===== config.mk =====
export PLATFORM = ihp-sg13g2
export DESIGN_NAME = pop_mem_arbiter_flat
export DESIGN_NICKNAME = d
export VERILOG_FILES = /design/src/rtl/pop_mem_arbiter_pkg.sv /design/src/rtl/pop_mem_arbiter_if.sv /design/src/rtl/pop_mem_arbiter_rr_pick4.sv /design/src/rtl/pop_mem_arbiter.sv /design/src/flat_wrapper.sv
export SDC_FILE = /design/constraint.sdc
export NUM_CORES = 1
export LEC_CHECK = 0
export BUFFER_PORTS_ARGS = -buffer_cell sg13g2_buf_2
export CAP_MARGIN = 15
export CORE_MARGIN = 25
export CORE_UTILIZATION = 49
export DETAILED_ROUTE_END_ITERATION = 6
export PLACE_DENSITY = 0.87
export SETUP_SLACK_MARGIN = 0.2
export SYNTH_ARGS = -nofsm -noshare
export SYNTH_HDL_FRONTEND = slang
export SYNTH_SLANG_ARGS = --single-unit
export TNS_END_PERCENT = 20

===== constraint.sdc =====
create_clock -name CLOCK_50 -period 2 [get_ports CLOCK_50]
set_clock_uncertainty 0.15 [all_clocks]
set_input_delay 0.2 -clock CLOCK_50 [delete_from_list [all_inputs] [get_ports CLOCK_50]]
set_output_delay 0.2 -clock CLOCK_50 [all_outputs]
set_load 0.05 [all_outputs]

===== src/rtl/pop_mem_arbiter_pkg.sv =====
// Shared definitions for the population-RAM arbiter.
// Holds the controller phase codes, requester indices, common widths and the
// phase-to-permitted-requester mask table.
package pop_mem_arbiter_pkg;

    localparam int unsigned NUM_REQ = 4;
    localparam int unsigned PTR_W   = 2;
    localparam int unsigned PHASE_W = 3;
    localparam int unsigned STALL_W = 16;

    // Top-level controller phases
    typedef enum logic [PHASE_W-1:0] {
        PH_INIT     = 3'b000,
        PH_EVAL     = 3'b001,
        PH_SORT     = 3'b010,
        PH_SORT_MUT = 3'b011,
        PH_REEVAL   = 3'b101,
        PH_DONE     = 3'b110
    } phase_e;

    // Requester slot indices on the arbiter bus
    typedef enum logic [PTR_W-1:0] {
        REQ_INIT = 2'd0,
        REQ_EVAL = 2'd1,
        REQ_SORT = 2'd2,
        REQ_MUT  = 2'd3
    } req_id_e;

    // Requesters allowed to touch the RAM in each phase; unknown codes allow none
    function automatic logic [NUM_REQ-1:0] phase_mask(input logic [PHASE_W-1:0] phase);
        logic [NUM_REQ-1:0] m;
        m = '0;
        case (phase)
            PH_INIT:     m[REQ_INIT] = 1'b1;
            PH_EVAL:     m[REQ_EVAL] = 1'b1;
            PH_SORT:     m[REQ_SORT] = 1'b1;
            PH_SORT_MUT: begin
                m[REQ_SORT] = 1'b1;
                m[REQ_MUT]  = 1'b1;
            end
            PH_REEVAL:   m[REQ_EVAL] = 1'b1;
            default:     m = '0;
        endcase
        return m;
    endfunction

endpackage


===== src/rtl/pop_mem_arbiter_if.sv =====
// Requester-side bus of the population-RAM arbiter.
// req/we/addr/wdata : per-requester access request, packed, slot i in slice i
// ack               : one-hot completion pulse, one cycle after the grant
// rdata             : read data, valid while the matching ack is high
interface pop_mem_arbiter_if
    import pop_mem_arbiter_pkg::*;
#(
    parameter int unsigned ADDR_W = 6,
    parameter int unsigned DATA_W = 32
) ();

    logic [NUM_REQ-1:0]        req;
    logic [NUM_REQ-1:0]        we;
    logic [NUM_REQ*ADDR_W-1:0] addr;
    logic [NUM_REQ*DATA_W-1:0] wdata;
    logic [NUM_REQ-1:0]        ack;
    logic [DATA_W-1:0]         rdata;

    // Requester side
    modport master (
        output req, we, addr, wdata,
        input  ack, rdata
    );

    // Arbiter side
    modport slave (
        input  req, we, addr, wdata,
        output ack, rdata
    );

endinterface


===== src/rtl/pop_mem_arbiter_rr_pick4.sv =====
// Combinational 4-way round-robin selector.
// eligible : requesters that may be granted this cycle
// ptr      : last granted index; search begins at ptr+1 and wraps
// onehot   : selected requester, zero when nothing is eligible
// valid    : a requester was selected
module rr_pick4
    import pop_mem_arbiter_pkg::*;
(
    input  logic [NUM_REQ-1:0] eligible,
    input  logic [PTR_W-1:0]   ptr,
    output logic [NUM_REQ-1:0] onehot,
    output logic               valid
);

    // First eligible slot walking upward from ptr+1, modulo 4
    always_comb begin
        logic [PTR_W-1:0] idx;
        onehot = '0;
        valid  = 1'b0;
        idx    = '0;
        for (int unsigned k = 1; k <= NUM_REQ; k++) begin
            idx = ptr + PTR_W'(k);
            if (!valid && eligible[idx]) begin
                onehot[idx] = 1'b1;
                valid       = 1'b1;
            end
        end
    end

endmodule


===== src/rtl/pop_mem_arbiter.sv =====
// Single-port population-RAM arbiter for the GA controller.
// CLOCK_50          : system clock, rising edge
// reset             : synchronous, active-high
// state_controller  : controller phase, selects the permitted requesters
// bus               : requester bus (req/we/addr/wdata in, ack/rdata out)
// mem_en/mem_we     : RAM enable and write strobe, driven in the grant cycle
// mem_addr/mem_wdata: RAM address/data, holding last value while idle
// mem_rdata         : RAM read data, one cycle after mem_en
// stall_cnt         : saturating count of cycles a permitted request waited
module pop_mem_arbiter
    import pop_mem_arbiter_pkg::*;
#(
    parameter int unsigned ADDR_W = 6,
    parameter int unsigned DATA_W = 32
) (
    input  logic                CLOCK_50,
    input  logic                reset,
    input  logic [PHASE_W-1:0]  state_controller,
    pop_mem_arbiter_if.slave    bus,
    output logic                mem_en,
    output logic                mem_we,
    output logic [ADDR_W-1:0]   mem_addr,
    output logic [DATA_W-1:0]   mem_wdata,
    input  logic [DATA_W-1:0]   mem_rdata,
    output logic [STALL_W-1:0]  stall_cnt
);

    localparam logic [PTR_W-1:0]   RR_RESET = PTR_W'(NUM_REQ - 1);
    localparam logic [STALL_W-1:0] STALL_MAX = '1;

    logic [NUM_REQ-1:0] mask_c;
    logic [NUM_REQ-1:0] eligible_c;
    logic [NUM_REQ-1:0] gnt_c;
    logic               gnt_v_c;
    logic [PTR_W-1:0]   gnt_idx_c;
    logic               waiting_c;
    logic [ADDR_W-1:0]  sel_addr_c;
    logic [DATA_W-1:0]  sel_wdata_c;

    // gnt_q doubles as the busy requester and the pending ack
    logic [NUM_REQ-1:0] gnt_q;
    logic [PTR_W-1:0]   rr_ptr_q;
    logic [ADDR_W-1:0]  addr_q;
    logic [DATA_W-1:0]  wdata_q;
    logic [DATA_W-1:0]  rdata_q;
    logic [STALL_W-1:0] stall_q;

    assign mask_c = phase_mask(state_controller);

    // Requester granted last cycle sits out one cycle so it can drop req after ack
    assign eligible_c = reset ? '0 : (bus.req & mask_c & ~gnt_q);

    rr_pick4 u_pick (
        .eligible (eligible_c),
        .ptr      (rr_ptr_q),
        .onehot   (gnt_c),
        .valid    (gnt_v_c)
    );

    // One-hot grant to index
    always_comb begin
        gnt_idx_c = '0;
        for (int unsigned i = 0; i < NUM_REQ; i++) begin
            if (gnt_c[i]) begin
                gnt_idx_c = PTR_W'(i);
            end
        end
    end

    assign sel_addr_c  = bus.addr[32'(gnt_idx_c) * ADDR_W +: ADDR_W];
    assign sel_wdata_c = bus.wdata[32'(gnt_idx_c) * DATA_W +: DATA_W];

    // RAM port: live from the winner, otherwise hold the last address/data
    always_comb begin
        mem_en    = gnt_v_c;
        mem_we    = gnt_v_c & bus.we[gnt_idx_c];
        mem_addr  = addr_q;
        mem_wdata = wdata_q;
        if (reset) begin
            mem_addr  = '0;
            mem_wdata = '0;
        end else if (gnt_v_c) begin
            mem_addr  = sel_addr_c;
            mem_wdata = sel_wdata_c;
        end
    end

    // Any permitted requester other than the winner is waiting this cycle
    assign waiting_c = |(bus.req & mask_c & ~gnt_c);

    // Reset forces outputs low immediately so a pending ack is cancelled
    assign bus.ack   = reset ? '0 : gnt_q;
    assign bus.rdata = reset ? '0 : ((|gnt_q) ? mem_rdata : rdata_q);
    assign stall_cnt = reset ? '0 : stall_q;

    // Arbiter state
    always_ff @(posedge CLOCK_50) begin
        if (reset) begin
            gnt_q    <= '0;
            rr_ptr_q <= RR_RESET;
            addr_q   <= '0;
            wdata_q  <= '0;
            rdata_q  <= '0;
            stall_q  <= '0;
        end else begin
            gnt_q   <= gnt_c;
            addr_q  <= mem_addr;
            wdata_q <= mem_wdata;
            rdata_q <= bus.rdata;
            if (gnt_v_c) begin
                rr_ptr_q <= gnt_idx_c;
            end
            if (waiting_c && (stall_q != STALL_MAX)) begin
                stall_q <= stall_q + STALL_W'(1);
            end
        end
    end

endmodule


===== src/flat_wrapper.sv =====
// flat-port wrapper written by rule: the top's interface ports become plain ports
module pop_mem_arbiter_flat import pop_mem_arbiter_pkg::*;
#(
    parameter int unsigned ADDR_W = 6,
    parameter int unsigned DATA_W = 32
)
  (CLOCK_50, reset, state_controller, mem_en, mem_we, mem_addr, mem_wdata, mem_rdata, stall_cnt, bus_req, bus_we, bus_addr, bus_wdata, bus_ack, bus_rdata);
  pop_mem_arbiter_if #(.ADDR_W(ADDR_W), .DATA_W(DATA_W)) bus_i ();
  input  logic CLOCK_50;
  input  logic reset;
  input  logic [PHASE_W-1:0] state_controller;
  output logic mem_en;
  output logic mem_we;
  output logic [ADDR_W-1:0] mem_addr;
  output logic [DATA_W-1:0] mem_wdata;
  input  logic [DATA_W-1:0] mem_rdata;
  output logic [STALL_W-1:0] stall_cnt;
  input wire logic [$bits(bus_i.req)-1:0] bus_req;
  input wire logic [$bits(bus_i.we)-1:0] bus_we;
  input wire logic [$bits(bus_i.addr)-1:0] bus_addr;
  input wire logic [$bits(bus_i.wdata)-1:0] bus_wdata;
  output wire logic [$bits(bus_i.ack)-1:0] bus_ack;
  output wire logic [$bits(bus_i.rdata)-1:0] bus_rdata;
  assign bus_i.req = bus_req;
  assign bus_i.we = bus_we;
  assign bus_i.addr = bus_addr;
  assign bus_i.wdata = bus_wdata;
  assign bus_ack = bus_i.ack;
  assign bus_rdata = bus_i.rdata;
  pop_mem_arbiter #(.ADDR_W(ADDR_W), .DATA_W(DATA_W)) u_core (.CLOCK_50(CLOCK_50), .reset(reset), .state_controller(state_controller), .bus(bus_i), .mem_en(mem_en), .mem_we(mem_we), .mem_addr(mem_addr), .mem_wdata(mem_wdata), .mem_rdata(mem_rdata), .stall_cnt(stall_cnt));
endmodule

==> impl_metrics.yaml, run 1 <==
run_status:
  status: "finished with violations"
  violations: "max-fanout violations, negative setup slack"
critical_path:
  timing.critical_path.mode_cell: "buf_1"
  max_stage_delay_ps: 220
  cp.required_ps: 2020
  crit_fanout: 5
  crit_chain: "nor2_2 -> nand4_1 -> buf_2 -> buf_1 -> a21o_1 -> nand2_2 -> inv_4 -> buf_8 -> a221oi_1 -> buf_1 -> buf_1 -> buf_1 -> buf_1 -> buf_1 -> buf_1 -> buf_1 -> buf_1 -> buf_1 -> nor3_2"
  worstReg2RegStart: "u_core.gnt_q[0]$_SDFF_PP0_"
  regToRegSetupSlack_ps: -210
  cpMaxStageDelayCell: "a221oi_1"
  end_kind: "flip-flop"
  worstPathArrival_ps: 2230
  critPathKind: "reg -> reg"
  crit_path_start_kind: "flip-flop"
  reg2reg_to: "u_core.wdata_q[31]$_SDFF_PP0_"
  reg2reg_depth: 19
detailed_routing:
  drtPass1Iterations: 5
  metal4WireLength_microns: 6080
  drt_iter0_markers: 1061
  finalWirelength_microns: 44900
  detail_route.wl_per_cell_microns: 34.6
  via_count: 8404
  wl_metal3_microns: 17800
  top_layer: "Metal5"
  wl_metal2_microns: 21000
  vias_per_cell: 6.48
  drc: 0
  ant_nets: 0
synthesis:
  yosys.area_share.simple_pct: 30.6
  synth_xor_area_share_pct: 0
  synth_compound_area_share_pct: 16.8
  synth.top_cell.area_share_pct: 44.0
  postSynthCellCount: 713
  post-synth-top-count-cell: "nor2_1"
  avgSynthCellArea_sq_um: 14.4
  ys_top_cells_by_area: "dfrbpq_1 44%, nor2_1 7.2%, a21oi_1 6.4%, a221oi_1 6.2%, nor3_1 5.5%"
  yosysTopAreaCell: "dfrbpq_1"
  syn_area_sq_um: 10200
  yosys_warnings: 1
  synth_comb_area_leader: "simple AND/OR/NAND/NOR gates"
  ys_ff_latch: 92
  synthTopCellsByCount: "102 x nor2_1, 92 x dfrbpq_1, 76 x nand2_1, 72 x a21oi_1, 62 x nor3_1"
  synthFlopType: "dfrbpq_1"
  ys_types: 29
  synth_mux_area_share_pct: 2.30
  ys_seq_area_share_pct: 44.0
power_and_ir_drop:
  powerDensity_nw_per_um2: 313
  leakage_nw: 356
  ir_worst_vdd_mv: 7.73
clock_network:
  cts_max_path_buffers: 2
  htreeDepth: 4
  clock_latency_ps: 300
  numClockSinks: 92
  cts-root-buf: "buf_8"
  clk_pin_slew_ps: 30
  cts_made_buffers: 17
  cts_tree: "done"
floorplan:
  core_area_sq_um: 20100
  fp.dieW_microns: 195
  fp.dieH_microns: 195
  pin_count: 289
  initial_utilization_pct: 50.9
  fp-row-count: 37
  dieArea_sq_um: 37900
  taps: 0
timing:
  slew_headroom_pct: 85.7
  drv_fanout: 1
  finalSetupViolations: 47
  timing.final.crit_share_pct: 111
  hold_viol: 0
  slew_viol_final: 0
  timing.fmax_ghz: 0.452
  min_period_ps: 2210
  rsz0062_at_grt: "yes"
  worst_pin_slew_ps: 358
  timing.final.ws_setup_ps: -212
  whs_ps: 28.7
global_routing:
  grt_start_max_net_pins: 17
  antenna_found_initial: 0
  grt_pass1_vias: 7275
  grt_overflow_total: 0
  grt_pass1_wl_microns: 53600
  grt.total_usage_pct: 12.4
min_path:
  worst_hold_path.num_cells: 3
  min_path_type: "in -> reg"
  whs_endpoint: "u_core.wdata_q[23]$_SDFF_PP0_"
  hp-start: "bus_wdata[55]"
final_layout:
  layout-drive-gt1-share_pct: 33.2
  diodes: 0
  area_delta_synth_final_pct: 70.0
  fill_cells: 638
  fin_nets: 1491
placed_design:
  pre_cts_ws_ps: -318
  io_buffer_count: 288
  dpl.hpwl_microns: 26000
  place_congestion: 0.629
flow_run:
  max-cap-violations: 0
[metal layers]
layer / vias up / GRT usage [%]
Metal5: - / 0
Metal4: 11 / 0.949
Metal3: 768 / 18.7
Metal2: 3930 / 31.3
Metal1: 3695 / -
[cells in the final DEF, fill, tap and decap left out, types with 24 or more instances in the layout]
| master | count |
|---|---|
| nor4_2 | 24 |
| dlygate4sd3_1 | 35 |
| a21oi_1 | 60 |
| buf_8 | 46 |
| dfrbpq_1 | 89 |
| tiehi | 92 |
| nor3_1 | 55 |
| and2_1 | 27 |
| buf_4 | 47 |
| a221oi_1 | 44 |
| nand2_1 | 73 |
| buf_2 | 258 |
| buf_1 | 149 |
| nor2_1 | 98 |
[cell families (layout without fill, tap and decap cells)]
kind of cell	after synthesis	after routing
simple gates	368	368
compound gates	157	157
mux	13	13
buf+inv	82	574
other cells	1	92
flops	92	92
[power by group]
group          total [W]  switching, W  internal [W]
logic            0.00102      0.000577      0.000446
registers        0.00264     0.0000258       0.00261
clock network    0.00179      0.000591       0.00120
[timing repair]
| item | 4_1_cts | 5_1_grt |
|---|---|---|
| pin swaps | 51 | 33 |
| endpoints found under the setup margin | 73 | 96 |
| endpoints found under the hold margin | 35 | 0 |
| hold buffers | 35 | 0 |
| setup buffers | 95 | 26 |
| gates resized for setup | 84 | 144 |
[cell type report]
cell class / count / area, sq um / share of cell area [%]
Clock inverter: 4 / 21.8 / 0.125
Inverter: 16 / 94.3 / 0.541
Clock buffer: 17 / 749 / 4.30
Sequential cell: 92 / 4510 / 25.9
Timing Repair Buffer: 537 / 5870 / 33.7
Tie cell: 92 / 668 / 3.83
Multi-Input combinational cell: 538 / 5510 / 31.6
[through the flow]
step           power [W]  util [%]  area [sq um]  TNS [ps]  std cells
3_3_place_gp     0.00334      68.4         13800         0       1117
6_report         0.00545      86.5         17400     -5290       1296
5_1_grt          0.00559      86.5         17400     -9010       1296
3_5_place_dp     0.00336      68.5         13800     -2340       1119
4_1_cts          0.00525      81.2         16400         0       1270
2_1_floorplan    0.00307         -         11000      -854        804
[state kept, by name, indices dropped and copies added, names as in the netlist]
register	cells
u_core.rdata_q	32
u_core.wdata_q	32
u_core.stall_q	16
u_core.addr_q	6
u_core.gnt_q	4
u_core.rr_ptr_q	2
[worst max path at each step]
| stage | startpoint | endpoint | slack, ps | cells after the start |
|---|---|---|---|---|
| after CTS | u_core.gnt_q[0]$_SDFF_PP0_ | u_core.wdata_q[9]$_SDFF_PP0_ | 10 | 18 |
| final | u_core.gnt_q[0]$_SDFF_PP0_ | u_core.wdata_q[31]$_SDFF_PP0_ | -210 | 19 |
| after floorplan | bus_req[3] | mem_wdata[28] | -80 | 10 |
| after global placement | state_controller[1] | mem_wdata[8] | 40 | 8 |
| after detailed placement | state_controller[1] | mem_addr[0] | -320 | 11 |
| after global routing | u_core.rr_ptr_q[1]$_SDFFE_PP1P_ | mem_wdata[27] | -320 | 10 |
[critical path: cells and delay by family, from the launching register on]
family / cells / cell delay [ps]
buffers and inverters: 13 / 1060
AO/OA/AOI/OAI: 2 / 370
AND/OR/NAND/NOR: 4 / 300
flip-flops: 1 / 190
No activity file was read; power rests on OpenSTA's default activity.
==> run 2: changes to the inputs <==
CORE_UTILIZATION = 45   (was 49)
PLACE_DENSITY = 0.84   (was 0.87)
clock period = 1.85 ns   (was 2 ns; I/O delays follow)
==> run 2 against run 1 <==
The flow still finishes with violations (max-fanout violations, negative setup slack). Clock power rose by 6%. Total power up 8.0%. Sequential power is 8.0% higher. Non-clock buffer count decreased by 12. Register-to-register slack worse by 40 ps. Critical path depth down 9. Utilization down 5.5 points. First-iteration DRC count is 40% lower. Die area grew 6.6%. Critical endpoint is now mem_we. Largest power group unchanged.
==> impl_metrics.yaml, run 2 (synthesis results as in run 1) <==
detailed_routing:
  ant_nets: 0
  finalWirelength_microns: 38400
  drtPass1Iterations: 4
  drc: 0
  detail_route.wl_per_cell_microns: 29.9
  vias_per_cell: 5.89
  via_count: 7561
  drt_iter0_markers: 635
placed_design:
  place_congestion: 0.633
  io_buffer_count: 288
  dpl.hpwl_microns: 26700
  pre_cts_ws_ps: -53.2
floorplan:
  dieArea_sq_um: 40400
  pin_count: 289
  fp-row-count: 39
  fp.dieW_microns: 201
  taps: 0
  initial_utilization_pct: 46.3
  core_area_sq_um: 22100
  fp.dieH_microns: 201
timing:
  worst_pin_slew_ps: 381
  slew_headroom_pct: 84.8
  slew_viol_final: 0
  min_period_ps: 2100
  hold_viol: 0
  drv_fanout: 1
  rsz0062_at_grt: "yes"
  timing.final.crit_share_pct: 114
  finalSetupViolations: 42
  timing.fmax_ghz: 0.476
  timing.final.ws_setup_ps: -250
  fin_tns_setup_ps: -7710
global_routing:
  grt_overflow_total: 0
  grt.total_usage_pct: 11.8
  grt_pass1_wl_microns: 52600
  grt_pass1_vias: 7127
  grt_start_max_net_pins: 17
  antenna_found_initial: 0
min_path:
  whs_endpoint: "u_core.wdata_q[2]$_SDFF_PP0_"
  min_path_type: "in -> reg"
  hp-start: "bus_wdata[34]"
  worst_hold_path.num_cells: 3
power_and_ir_drop:
  finalPower_w: 0.00589
  powerDensity_nw_per_um2: 328
  ir_worst_vdd_mv: 4.37
  leakage_nw: 456
final_layout:
  largestRegisters: "u_core.rdata_q: 32 flops, u_core.wdata_q: 32 flops, u_core.stall_q: 16 flops"
  diodes: 0
  layout-drive-gt1-share_pct: 37.1
  layout_commonest_cell: "buf_2"
  area_delta_synth_final_pct: 75.1
  most-common-layout-cells: "260 x buf_2, 121 x buf_1, 98 x nor2_1"
  fin_nets: 1479
clock_network:
  cts_made_buffers: 17
  htreeDepth: 4
  cts_tree: "done"
  numClockSinks: 92
  cts_max_path_buffers: 2
  clock_latency_ps: 300
  clk_pin_slew_ps: 30
  cts-root-buf: "buf_8"
critical_path:
  worstReg2RegStart: "u_core.gnt_q[0]$_SDFF_PP0_"
  worstPathArrival_ps: 1770
  crit_fanout: 5
  end_kind: "output port"
  reg2reg_to: "u_core.stall_q[13]$_SDFFE_PP0P_"
  critPathKind: "reg -> out"
  crit_path_start_kind: "flip-flop"
  regToRegSetupSlack_ps: -250
  cp.required_ps: 1510
  reg2reg_depth: 19
run_status:
  status: "finished with violations"
  violations: "max-fanout violations, negative setup slack"
flow_run:
  max-cap-violations: 0
## run 2: cell count changes in the layout (fill, tap and decap cells not counted), moves of 12 or more
| cell | before | now |
|---|---|---|
| a21oi_2 | 13 | 25 |
| a21oi_1 | 60 | 48 |
| nor3_1 | 55 | 43 |
| nor3_2 | 7 | 19 |
| buf_1 | 149 | 121 |
| buf_8 | 46 | 82 |
| buf_4 | 47 | 23 |
## run 2: how the worst max path moves through the flow
stage          depth (start not counted)                        from  slack (ps)            end
3_3_place_gp                          10         state_controller[1]         -40    mem_addr[1]
4_1_cts                               10  u_core.gnt_q[2]$_SDFF_PP0_        -140  mem_wdata[23]
3_5_place_dp                          10         state_controller[1]         -50   mem_wdata[2]
2_1_floorplan                          9         state_controller[1]          90   mem_wdata[0]
5_1_grt                               12  u_core.gnt_q[2]$_SDFF_PP0_        -350  mem_wdata[28]
6_report                              10  u_core.gnt_q[2]$_SDFF_PP0_        -250         mem_we
## run 2: critical path, cell delays in order (launching register included)
cell	delay, ps
dfrbpq_2	180
nor2_2	40
nand3_1	110
buf_1	110
buf_2	80
a221oi_1	180
buf_4	170
buf_1	140
mux2_1	190
mux2_1	120
buf_2	140
## run 2: stage by stage
stage          utilization (%)  cells  area [sq um]  hold WS (ps)
4_1_cts                   77.4   1269         17100         0.932
2_1_floorplan                -    804         11200           126
3_3_place_gp              65.1   1164         14400           138
3_5_place_dp              65.1   1164         14400           143
6_report                  81.0   1284         17900          22.1
5_1_grt                   81.0   1284         17900          12.5
## run 2: cell type report
cell class,count,area [sq um]
timing repair buffer,525,6160
clock buffer,17,749
clock inverter,4,21.8
fill,805,4200
tie,92,668
sequential,92,4510
multi-input combinational,538,5740
inverter,16,92.5
## run 2: power by group
| group | total (W) | switching (W) | internal (W) |
|---|---|---|---|
| Sequential | 0.00285 | 0.0000238 | 0.00282 |
| Clock | 0.00190 | 0.000601 | 0.00130 |
| Combinational | 0.00114 | 0.000603 | 0.000538 |
## run 2: layer usage
metal	GRT usage (%)	wire [microns]
Metal2	30.0	19100
Metal3	17.9	16300
Metal4	0.554	3070
Metal5	0	10
## run 2: timing repair
item	in CTS	in global routing
pin swaps	58	43
resized for setup	161	116
hold endpoints to repair	39	0
gates cloned	0	0
setup buffers	45	15
endpoints found under the setup margin	86	108
hold buffers	39	0
==> run 3: changes to the inputs <==
--- a/config.mk
+++ b/config.mk
@@ -8,5 +8,4 @@
 export BUFFER_PORTS_ARGS = -buffer_cell sg13g2_buf_2
 export CAP_MARGIN = 15
-export CORE_MARGIN = 25
 export CORE_UTILIZATION = 45
 export DETAILED_ROUTE_END_ITERATION = 6
--- a/constraint.sdc
+++ b/constraint.sdc
@@ -3,3 +3,3 @@
 set_input_delay 0.185 -clock CLOCK_50 [delete_from_list [all_inputs] [get_ports CLOCK_50]]
 set_output_delay 0.185 -clock CLOCK_50 [all_outputs]
-set_load 0.05 [all_outputs]
+set_load 0.02 [all_outputs]
==> run 3 against run 2 <==
Sequential share of layout area rose by 1.5 points. The flow still finishes with violations (max-fanout violations, negative setup slack). Worst hold slack got worse by 6.4 ps. Clock power hardly changed. First-iteration DRC count up 3.0%. Sequential power about the same. Routed wire length down 10%. Utilization is 4.5 points lower. Final area fell by 5.5%.
==> impl_metrics.yaml, run 3 (synthesis results as in run 1) <==
global_routing:
  antenna_found_initial: 0
  grt_overflow_total: 0
  grt.total_usage_pct: 12.6
  grt_pass1_wl_microns: 49800
  grt_start_max_net_pins: 17
  grt_pass1_vias: 7312
placed_design:
  io_buffer_count: 288
  dpl_cell_area_sq_um: 14100
  dp_cells: 1151
  dpl.hpwl_microns: 23900
  place_congestion: 0.639
run_status:
  status: "finished with violations"
  violations: "max-fanout violations, negative setup slack"
timing:
  timing.final.crit_share_pct: 111
  timing.fmax_ghz: 0.486
  finalSetupViolations: 51
  drv_fanout: 1
  slew_headroom_pct: 87.8
  min_period_ps: 2060
  worst_pin_slew_ps: 306
  rsz0062_at_grt: "yes"
  slew_viol_final: 0
  timing.final.ws_setup_ps: -208
  fin_tns_setup_ps: -5610
  hold_viol: 0
detailed_routing:
  drt_iter0_markers: 654
  via_count: 7676
  finalWirelength_microns: 34500
  detail_route.wl_per_cell_microns: 26.4
  vias_per_cell: 5.88
  drtPass1Iterations: 5
  drc: 0
  ant_nets: 0
final_layout:
  multi_input_area_sq_um: 5440
  fin_nets: 1500
  layout_commonest_cell: "buf_2"
  area_delta_synth_final_pct: 65.5
  stdcell_count: 1305
  finalInstanceArea_sq_um: 17000
  regArea_sq_um: 4510
  layout-drive-gt1-share_pct: 32.4
  most-common-layout-cells: "313 x buf_2, 159 x buf_1, 93 x nor2_1"
  diodes: 0
  fill_cells: 916
  largestRegisters: "u_core.rdata_q: 32 flops, u_core.wdata_q: 32 flops, u_core.stall_q: 16 flops"
critical_path:
  regToRegSetupSlack_ps: -210
  crit_fanout: 4
  crit_path_start_kind: "flip-flop"
  end_kind: "flip-flop"
  worstPathArrival_ps: 2050
  cp.required_ps: 1850
  critPathKind: "reg -> reg"
power_and_ir_drop:
  ir_worst_vdd_mv: 7.04
  leakage_nw: 479
  powerDensity_nw_per_um2: 330
clock_network:
  cts_made_buffers: 17
  cts_tree: "done"
  numClockSinks: 92
  clk_pin_slew_ps: 30
  htreeDepth: 4
  cts_max_path_buffers: 2
  clock_latency_ps: 290
  cts-root-buf: "buf_8"
floorplan:
  fp.dieW_microns: 186
  taps: 0
  dieArea_sq_um: 34600
  core_area_sq_um: 22100
  pin_count: 289
  initial_utilization_pct: 46.3
  fp-row-count: 39
  fp.dieH_microns: 186
flow_run:
  max-cap-violations: 0
min_path:
  min_path_type: "in -> reg"
==> run 3: cell count changes in the layout (fill, tap and decap cells not counted), moves of 3 or more <==
cell	previous run	this run
nor4_1	14	23
nor2_2	4	9
buf_8	82	25
buf_1	121	159
nor3_2	19	6
a21oi_1	48	69
buf_16	17	20
buf_2	260	313
nor2_1	98	93
nor4_2	30	21
buf_4	23	11
nor3_1	43	56
dlygate4sd3_1	39	35
a21oi_2	25	4
==> run 3: critical path, stage by stage, from the launching register on <==
cell and delay [ps]:
dfrbpq_2 200, nor2_2 60, nand3_1 140, buf_2 140, a21o_1 140, nand2_2 70
buf_1 80, buf_1 70, buf_1 70, buf_1 70, buf_1 70, buf_1 70
buf_1 80, buf_1 80, buf_1 70, buf_1 70, buf_1 70, a22oi_1 70
a221oi_1 150
==> run 3: report_power, final <==
group	switching (W)	internal [W]
logic	0.000442	0.000414
registers	0.0000235	0.00282
clock network	0.000599	0.00130
==> run 3: through the flow <==
| step | util (%) | total power [W] | worst slack, ps | hold slack [ps] |
|---|---|---|---|---|
| floorplan | - | 0.00320 | 156 | 126 |
| global placement | 63.5 | 0.00352 | 0.188 | 138 |
| detailed placement | 63.5 | 0.00353 | -55.9 | 143 |
| CTS | 74.5 | 0.00554 | -48.6 | 2.71 |
| global route | 76.6 | 0.00578 | -297 | 5.24 |
| finish | 76.6 | 0.00560 | -208 | 15.7 |
==> run 3: final cells by class <==
| class | count | area share, % |
|---|---|---|
| timing repair buffer | 546 | 32.3 |
| multi-input combinational | 538 | 32.1 |
| sequential | 92 | 26.6 |
| clock buffer | 17 | 4.42 |
| tie | 92 | 3.94 |
| inverter | 16 | 0.556 |
| clock inverter | 4 | 0.128 |
==> run 3: worst paths after layout <==
path                                               startpoint                               to  depth (start not counted)
worst min-delay path                            bus_wdata[51]    u_core.wdata_q[19]$_SDFF_PP0_                          3
worst min register to register  u_core.rdata_q[16]$_SDFF_PP0_    u_core.rdata_q[16]$_SDFF_PP0_                          2
worst max-delay path               u_core.gnt_q[2]$_SDFF_PP0_  u_core.stall_q[13]$_SDFFE_PP0P_                         18
worst max register to register     u_core.gnt_q[2]$_SDFF_PP0_  u_core.stall_q[13]$_SDFFE_PP0P_                         18
==> run 3: repair_timing <==
item	in CTS	in global routing
setup buffers	80	18
gates resized for setup	83	45
hold buffers	35	0
hold endpoints to repair	35	0
setup endpoints to repair	80	103
pin swaps	77	38
==> run 3: routing by layer <==
metal	GRT usage [%]	wire length, microns
Metal4	0.909	2780
Metal5	0	34
Metal3	19.4	14600
Metal2	31.4	17100
